==> src/rtl/vga_fb_reader_if.sv <==
`default_nettype none
// ============================================================================
// Module      : vga_fb_reader_if
// Description : Memory burst-read port plus VGA pixel port of the frame-buffer
//               reader.
// Revision    : 1.0 - initial release
// ============================================================================
interface vga_fb_reader_if #(
    parameter int ADDR_W = 21
) ();
    logic              vsync;
    logic              data_req;
    logic [15:0]       pixel_data;
    logic              rd_req;
    logic [ADDR_W-1:0] rd_addr;
    logic              rd_ack;
    logic              rd_valid;
    logic [15:0]       rd_data;
    logic              underflow;
    logic              frame_done;

    modport master (
        input  vsync, data_req, rd_ack, rd_valid, rd_data,
        output pixel_data, rd_req, rd_addr, underflow, frame_done
    );

    modport slave (
        output vsync, data_req, rd_ack, rd_valid, rd_data,
        input  pixel_data, rd_req, rd_addr, underflow, frame_done
    );
endinterface
`default_nettype wire

==> src/rtl/vga_fb_reader.sv <==
`default_nettype none
// ============================================================================
// Module      : vga_fb_reader
// Description : Burst-reads a frame buffer into a FWFT FIFO that feeds the VGA
//               output stage; restarts the frame on each vsync rising edge.
// Revision    : 1.0 - initial release
// ============================================================================
module vga_fb_reader #(
    parameter int          ADDR_W     = 21,
    parameter int unsigned BASE_ADDR  = 0,
    parameter int          H_ACT      = 640,
    parameter int          V_ACT      = 480,
    parameter int          BURST_LEN  = 32,
    parameter int          FIFO_DEPTH = 128
) (
    input  logic            clk,
    input  logic            rst,
    vga_fb_reader_if.master bus
);
    localparam int TOTAL_BURSTS = (H_ACT * V_ACT) / BURST_LEN;
    localparam int PTR_W        = $clog2(FIFO_DEPTH);
    localparam int CNT_W        = PTR_W + 1;
    localparam int BEAT_W       = $clog2(BURST_LEN + 1);
    localparam int BRST_W       = $clog2(TOTAL_BURSTS + 1);

    localparam logic [CNT_W-1:0]  SPACE_LIMIT = CNT_W'(FIFO_DEPTH - BURST_LEN);
    localparam logic [BEAT_W-1:0] LAST_BEAT   = BEAT_W'(BURST_LEN - 1);
    localparam logic [BRST_W-1:0] BURSTS_INIT = BRST_W'(TOTAL_BURSTS);
    localparam logic [ADDR_W-1:0] ADDR_BASE   = ADDR_W'(BASE_ADDR);
    localparam logic [ADDR_W-1:0] ADDR_STEP   = ADDR_W'(BURST_LEN);

    localparam logic [2:0] S_IDLE  = 3'd0;
    localparam logic [2:0] S_FLUSH = 3'd1;
    localparam logic [2:0] S_CHECK = 3'd2;
    localparam logic [2:0] S_REQ   = 3'd3;
    localparam logic [2:0] S_DATA  = 3'd4;

    logic [2:0]        state;
    logic              vsync_q;
    logic              restart_pend;
    logic [ADDR_W-1:0] next_addr;
    logic [ADDR_W-1:0] rd_addr_q;
    logic              rd_req_q;
    logic [BRST_W-1:0] bursts_left;
    logic [BEAT_W-1:0] beat_cnt;
    logic              frame_done_q;
    logic              underflow_q;

    logic [15:0]       mem [FIFO_DEPTH];
    logic [PTR_W-1:0]  wr_ptr;
    logic [PTR_W-1:0]  rd_ptr;
    logic [CNT_W-1:0]  count;

    logic vs_rise;
    logic restart;
    logic push;
    logic pop;
    logic fifo_empty;

    assign vs_rise    = bus.vsync & ~vsync_q;
    // Same-cycle vs_rise is honoured so FLUSH lands one cycle after the edge.
    assign restart    = restart_pend | vs_rise;
    assign fifo_empty = (count == '0);
    assign push       = (state == S_DATA) && bus.rd_valid;
    assign pop        = bus.data_req && !fifo_empty;

    always_ff @(posedge clk) begin
        if (rst) begin
            state        <= S_IDLE;
            vsync_q      <= 1'b0;
            restart_pend <= 1'b0;
            next_addr    <= ADDR_BASE;
            rd_addr_q    <= ADDR_BASE;
            rd_req_q     <= 1'b0;
            bursts_left  <= '0;
            beat_cnt     <= '0;
            frame_done_q <= 1'b0;
        end else begin
            vsync_q      <= bus.vsync;
            frame_done_q <= 1'b0;
            if (vs_rise) begin
                restart_pend <= 1'b1;
            end
            case (state)
                S_IDLE: begin
                    if (restart) begin
                        state <= S_FLUSH;
                    end
                end
                S_FLUSH: begin
                    next_addr    <= ADDR_BASE;
                    bursts_left  <= BURSTS_INIT;
                    restart_pend <= vs_rise;
                    state        <= S_CHECK;
                end
                S_CHECK: begin
                    if (restart) begin
                        state <= S_FLUSH;
                    end else if ((bursts_left != '0) && (count <= SPACE_LIMIT)) begin
                        state     <= S_REQ;
                        rd_req_q  <= 1'b1;
                        rd_addr_q <= next_addr;
                    end
                end
                S_REQ: begin
                    // The request is held through any restart until memory accepts it.
                    if (bus.rd_ack) begin
                        rd_req_q <= 1'b0;
                        beat_cnt <= '0;
                        state    <= S_DATA;
                    end
                end
                S_DATA: begin
                    if (bus.rd_valid) begin
                        beat_cnt <= beat_cnt + BEAT_W'(1);
                        if (beat_cnt == LAST_BEAT) begin
                            next_addr    <= next_addr + ADDR_STEP;
                            bursts_left  <= bursts_left - BRST_W'(1);
                            frame_done_q <= (bursts_left == BRST_W'(1));
                            state        <= S_CHECK;
                        end
                    end
                end
                default: begin
                    state <= S_IDLE;
                end
            endcase
        end
    end

    always_ff @(posedge clk) begin
        if (rst) begin
            wr_ptr      <= '0;
            rd_ptr      <= '0;
            count       <= '0;
            underflow_q <= 1'b0;
        end else begin
            if (bus.data_req && fifo_empty) begin
                underflow_q <= 1'b1;
            end
            if (state == S_FLUSH) begin
                wr_ptr <= '0;
                rd_ptr <= '0;
                count  <= '0;
            end else begin
                if (push) begin
                    wr_ptr <= wr_ptr + PTR_W'(1);
                end
                if (pop) begin
                    rd_ptr <= rd_ptr + PTR_W'(1);
                end
                if (push && !pop) begin
                    count <= count + CNT_W'(1);
                end else if (!push && pop) begin
                    count <= count - CNT_W'(1);
                end
            end
        end
    end

    always_ff @(posedge clk) begin
        if (push) begin
            mem[wr_ptr] <= bus.rd_data;
        end
    end

    assign bus.pixel_data = fifo_empty ? 16'h0000 : mem[rd_ptr];
    assign bus.rd_req     = rd_req_q;
    assign bus.rd_addr    = rd_addr_q;
    assign bus.underflow  = underflow_q;
    assign bus.frame_done = frame_done_q;

endmodule
`default_nettype wire

==> src/flat_wrapper.sv <==
// flat-port wrapper written by rule: the top's interface ports become plain ports
module vga_fb_reader_flat 
#(
    parameter int          ADDR_W     = 21,
    parameter int unsigned BASE_ADDR  = 0,
    parameter int          H_ACT      = 640,
    parameter int          V_ACT      = 480,
    parameter int          BURST_LEN  = 32,
    parameter int          FIFO_DEPTH = 128
)
  (clk, rst, bus_vsync, bus_data_req, bus_rd_ack, bus_rd_valid, bus_rd_data, bus_pixel_data, bus_rd_req, bus_rd_addr, bus_underflow, bus_frame_done);
  vga_fb_reader_if #(.ADDR_W(ADDR_W)) bus_i ();
  input  logic clk;
  input  logic rst;
  input wire logic [$bits(bus_i.vsync)-1:0] bus_vsync;
  input wire logic [$bits(bus_i.data_req)-1:0] bus_data_req;
  input wire logic [$bits(bus_i.rd_ack)-1:0] bus_rd_ack;
  input wire logic [$bits(bus_i.rd_valid)-1:0] bus_rd_valid;
  input wire logic [$bits(bus_i.rd_data)-1:0] bus_rd_data;
  output wire logic [$bits(bus_i.pixel_data)-1:0] bus_pixel_data;
  output wire logic [$bits(bus_i.rd_req)-1:0] bus_rd_req;
  output wire logic [$bits(bus_i.rd_addr)-1:0] bus_rd_addr;
  output wire logic [$bits(bus_i.underflow)-1:0] bus_underflow;
  output wire logic [$bits(bus_i.frame_done)-1:0] bus_frame_done;
  assign bus_i.vsync = bus_vsync;
  assign bus_i.data_req = bus_data_req;
  assign bus_i.rd_ack = bus_rd_ack;
  assign bus_i.rd_valid = bus_rd_valid;
  assign bus_i.rd_data = bus_rd_data;
  assign bus_pixel_data = bus_i.pixel_data;
  assign bus_rd_req = bus_i.rd_req;
  assign bus_rd_addr = bus_i.rd_addr;
  assign bus_underflow = bus_i.underflow;
  assign bus_frame_done = bus_i.frame_done;
  vga_fb_reader #(.ADDR_W(ADDR_W), .BASE_ADDR(BASE_ADDR), .H_ACT(H_ACT), .V_ACT(V_ACT), .BURST_LEN(BURST_LEN), .FIFO_DEPTH(FIFO_DEPTH)) u_core (.clk(clk), .rst(rst), .bus(bus_i));
endmodule
==> config.mk <==
export PLATFORM = asap7
export DESIGN_NAME = vga_fb_reader_flat
export DESIGN_NICKNAME = d
export VERILOG_FILES = /design/src/rtl/vga_fb_reader_if.sv /design/src/rtl/vga_fb_reader.sv /design/src/flat_wrapper.sv
export SDC_FILE = /design/constraint.sdc
export NUM_CORES = 2
export LEC_CHECK = 0
export BUFFER_PORTS_ARGS = -buffer_cell BUFx4_ASAP7_75t_R
export CORE_MARGIN = 1.2
export CORE_UTILIZATION = 54
export CORNER = TC
export CTS_BUF_LIST = BUFx16f_ASAP7_75t_R
export DETAILED_ROUTE_END_ITERATION = 10
export HOLD_SLACK_MARGIN = 6.0
export PLACE_DENSITY = 0.79
export SYNTH_ARGS = -nofsm -noshare
export SYNTH_HDL_FRONTEND = slang
export SYNTH_SLANG_ARGS = --single-unit
==> constraint.sdc <==
# times in ps, capacitances in fF
create_clock -name clk -period 435 [get_ports clk]
set_input_delay 87 -clock clk [delete_from_list [all_inputs] [get_ports clk]]
set_output_delay 87 -clock clk [all_outputs]
set_load 2 [all_outputs]
Word level (Yosys, flattened, before mapping)
Memories as Yosys holds them, arrays and structs flattened. A register that Yosys moved wholly into a read port is not among the register bits.
Cells that the tools add are included.
Widths: inputs -> output; s select.

storage, ports and cells
  bits in registers = 92
  memory bits (writable) = 2048
  output and inout port bits = 40
  word-level logic and storage cells = 95
  memories kept = 1

memories
  memory      depth  width  rd ports  clocked after Yosys merged registers in  write ports  RTL line             text
  u_core.mem  128    16     1         1                                        1            vga_fb_reader.sv:49  logic [15:0] mem [FIFO_DEPTH];

operators by class
  add/subtract/negate cells = 7
  $lt $le $gt $ge = 1
  equal/unequal tests = 13
  muxes and demuxes = 29
  bitwise gates (word level) = 7
  reduce and logical (&&, ||, !) cells = 24

operators with widths
  kind                   number
  $mux 21                2
  $pmux 21 s2            1
  $mux 14                2
  $pmux 14 s2            1
  $add 21x6->21 const B  1
  $mux 3                 6
  $mux 16                1
  $mux 8                 2
  $pmux 3 s5             1
  $add 7x1->7 const B    2
  $eq 14x1->1 const B    1
  $mux 7                 2
  $reduce_bool 14->1     1
  $sub 14x1->14 const B  1
  $mux 6                 2
  $pmux 6 s2             1
  $reduce_bool 2->1      5
  $reduce_and 3->1       3
  $add 8x1->8 const B    1
  $le 8x7->1 const B     1
  $logic_not 8->1        1
  $ne 2x2->1 const B     4
  $sub 8x1->8 const B    1
  $mux 1                 7
  other kinds (18)       31

Depth between registers and ports, before layout
  depth after elaboration = 6
  mapped depth = 13
  mapped depth without buffers = 10

Worst setup path after synthesis
Ideal clock, no wire load.

  path type = flip-flop to output port
  start = register with a tool-made name
  end = output port bus_pixel_data[13]
  arrival time = 327.0 ps
  required time = 348.0 ps
  setup slack = 21.0 ps
  cell stages (with the launch flop) = 9
  cells stage by stage = DFFHQNx1 -> INVx1 -> BUFx2 -> BUFx2 -> OA211x2 -> OA21x2 -> OA221x2 -> OR4x1 -> AO222x2

RTL lines
  item           RTL line            text
  end, declared  flat_wrapper.sv:20  output wire logic [$bits(bus_i.pixel_data)-1:0] bus_pixel_data;

==> flow_metrics.tcl <==
set metrics [dict create \
    status "finished with violations" \
    violations "negative setup slack" \
    min_path_cells 3 \
    crit_fanout 8 \
    synthTopCellsByArea "DFFHQNx1 (43%), AO21x1 (11%), NOR2x1 (7.7%), NAND2x1 (7.3%), OA211x2 (5.5%)" \
    post-route-drc-count 0 \
    finalCritPeriodShare_pct 146 \
    startpoint_type "flop" \
    dr_wl_m3_um 17600 \
    fin_cells 11754 \
    max_slew_margin_pct 20.7 \
    synthesis.area_um2 1460 \
    start_util_pct 54.3 \
    grt_pass1_wl_um 52700 \
    core_um2 2700 \
    synthCells 11363 \
    power_mw 12.6 \
    antenna_left 0 \
    setup_violations 16 \
    die_x_um 54.4 \
    tritoncts "done" \
    clk_pin_slew_ps 17 \
    fin_nets 11118 \
    fmax_ghz 1.57 \
    yosys.area_share.simple_pct 20.7 \
    dp_cells 11472 \
    yosysSeqAreaShare_pct 42.6 \
    cpPeakStageDelay_ps 77 \
    avgSynthCellArea_um2 0.129 \
    dpl_cell_area_um2 1470 \
    grt_pass1_vias 89157 \
    crit_chain "BUFx6f -> BUFx12f -> INVx13 -> BUFx6f -> BUFx6f -> AO21x1 -> OA221x2 -> AOI221x1 -> OR4x1 -> AO222x2 -> BUFx4" \
    dpl.hpwl_um 23600 \
    hold_class "in2reg" \
    fin_crit_ps 637 \
    power.leakage_nw 1660 \
    synth-adder-area-share_pct 0.0140 \
    yosysWarnings 1 \
    worstMarginPinSlew_ps 254 \
    die_y_um 54.4 \
    pre_cts_ws_ps -82.8 \
    cp_slowest_cell "DFFHQNx3" \
    fin_area_um2 1530 \
    overflow 0 \
    io_buffers 56 \
    synth-xor-area-share_pct 0.153 \
    reg2reg_depth 8 \
    ys_ff_latch 2137 \
    holdWs_ps 29.9 \
    postSynth.asyncResetShare_pct 0 \
    drt_first_iter_violations 3115 \
    hold_viol_final 0 \
    rsz0062_at_grt "yes" \
    wl_m4_um 5940 \
    area_delta_synth_final_pct 4.91 \
    synth_most_common_cell "DFFHQNx1" \
    synth_ff_type "DFFHQNx1" \
    cp_data_arrival_time_ps 550 \
    post-route-util_pct 56.9 \
    worst_path_most_repeated_cell "BUFx6f" \
    cts-root-buf "BUFx16f" \
    clk_latency_ps 107 \
    die_area_um2 2960 \
    synth_comb_area_leader "compound AO/OA/AOI/OAI gates" \
    synthTopCellsByCount "DFFHQNx1 (2137), AO21x1 (1797), NOR2x1 (1289)" \
    drt-pass1-iter-count 6 \
    numCtsBuffers 112 \
    cpLargestDelayFamily "buffers and inverters" \
    wl_m2_um 12300 \
    critical_path_buf_inv_count 6 \
    antennaDiodeCount 0 \
    drv_slew 0 \
    clockBufferDepth 3 \
    vdd_ir_drop_max_v 0.00560 \
    cts_sinks 2137 \
    critPathCaptureType "output pin" \
    maxCapViolations 0 \
    num_rows 192 \
    synth_top_area_share_pct 42.6 \
    synth-compound-area-share_pct 28.1 \
    vias_per_cell 8.79 \
    crit_type "reg2out" \
    powerDensity_nw_per_um2 8210 \
    layout-drive-gt1-share_pct 25.6 \
    clock-skew-final_ps 15.5 \
    grt_max_degree 69 \
    postLayoutSetupSlackWorst_ps -202 \
    num_io_pins 62 \
    gp_congestion 0.606 \
    synth_area_leader_cell "DFFHQNx1" \
    track_usage_pct 14.0 \
    ys_types 44 \
    cp.required_ps 348 \
    via_count 103296 \
    tns_ps -3029 \
    wl_um 36700 \
    wl_per_cell_um 3.12 \
    cp.depth 11 \
    htree_levels 3 \
]
==> path summary, 6_finish.rpt <==
kind	endpoint	start	slack, ps
max	bus_pixel_data[9]	flop	-202
min	u_core.bus.underflow$_SDFFE_PP0P_	bus_data_req	30
max reg2reg	u_core.mem[51][11]$_DFFE_PP_	u_core.state[1]$_SDFFE_PP0P_	13
min reg2reg	u_core.mem[85][4]$_DFFE_PP_	u_core.mem[85][4]$_DFFE_PP_	52
==> flip-flops by register name, indices dropped and copies added, names as in the netlist, 3 cells and up, named ones only <==
name	cells
u_core.beat_cnt	6
u_core.count	8
u_core.next_addr	16
u_core.wr_ptr	7
u_core.state	3
u_core.rd_ptr	7
u_core.bus.rd_addr	16
u_core.bursts_left	14
u_core.mem	2048
==> worst register-to-register path, stage by stage (launching register included) <==
cell	delay (ps)
DFFHQNx1	80
AND4x1	43
BUFx6f	25
BUFx3	44
AND5x1	49
BUFx6f	31
BUFx6f	38
NAND2x1	58
AO21x1	41
==> cells in the final DEF (no fill, tap or decap), types with 10 or more instances in the layout <==
cell type  Yosys  final
AO222x2       16     16
BUFx3        211    272
AND2x2       160    159
INVx1        832    847
OR5x1         10     10
AO21x1      1797   1797
BUFx4          0     43
BUFx6f        17    281
NAND2x1     1223   1221
AO21x2        10     10
BUFx16f        0    127
OA221x2      101    101
AND4x1        12     12
OA211x2      686    686
OAI21x1      255    255
AND3x1       424    424
NOR2x1      1289   1288
INVx2          2     42
BUFx4f        16     26
OR4x1         86     83
BUFx10         0     10
AO221x1      104    104
AOI211x1      26     26
AO31x2        31     31
BUFx12f        4     61
OA21x2       736    736
NAND2x2       11     13
AND5x1        10     10
AOI221x1      61     61
INVx3          2     12
OR3x1         24     24
AND3x2        10     10
DFFHQNx1    2137   2132
OR2x2        163    163
AOI21x1       15     15
==> timing repair <==
| action | CTS | global route |
|---|---|---|
| cloned | 17 | 28 |
| endpoints found under the hold margin | 16 | 0 |
| setup buffers | 13 | 26 |
| hold buffers | 3 | 0 |
| pin swaps | 50 | 74 |
| gates resized for setup | 141 | 87 |
| endpoints found under the setup margin | 16 | 17 |
==> per-layer routing <==
metal	vias to the layer above	global-route usage [%]	share of wire, %
M1	37569	-	-
M2	56630	33.5	34
M3	8500	28.6	48
M4	578	4.10	16
M5	19	2.19	2.2
M6	0	0.0620	0.082
M7	-	0	0
==> final cells by class <==
| class | count | area (um^2) |
|---|---|---|
| flip-flops and latches | 2137 | 623 |
| tie cells | 5 | 0.219 |
| inverters | 836 | 36.9 |
| clock buffers | 116 | 37.2 |
| multi-input cells | 7284 | 717 |
| repair buffers | 717 | 96.3 |
| fillers | 12590 | 1160 |
| clock inverters | 79 | 6.72 |
| repair inverters | 2 | 0.233 |
| well taps | 578 | 16.9 |
==> cell families after synthesis <==
family / count (synthesis)
compound gates: 3840
xor+xnor: 14
fa+ha+maj: 1
buf+inv: 1941
flops: 2137
other cells: 1
simple gates: 3429
==> report_power, final <==
part	total (mW)	leakage [nW]	internal [mW]	switching, mW
clock	3.98	65.3	1.90	2.09
sequential	5.89	457	5.86	0.0274
combinational	2.73	1130	1.24	1.48
(Power assumes the default switching activity.)
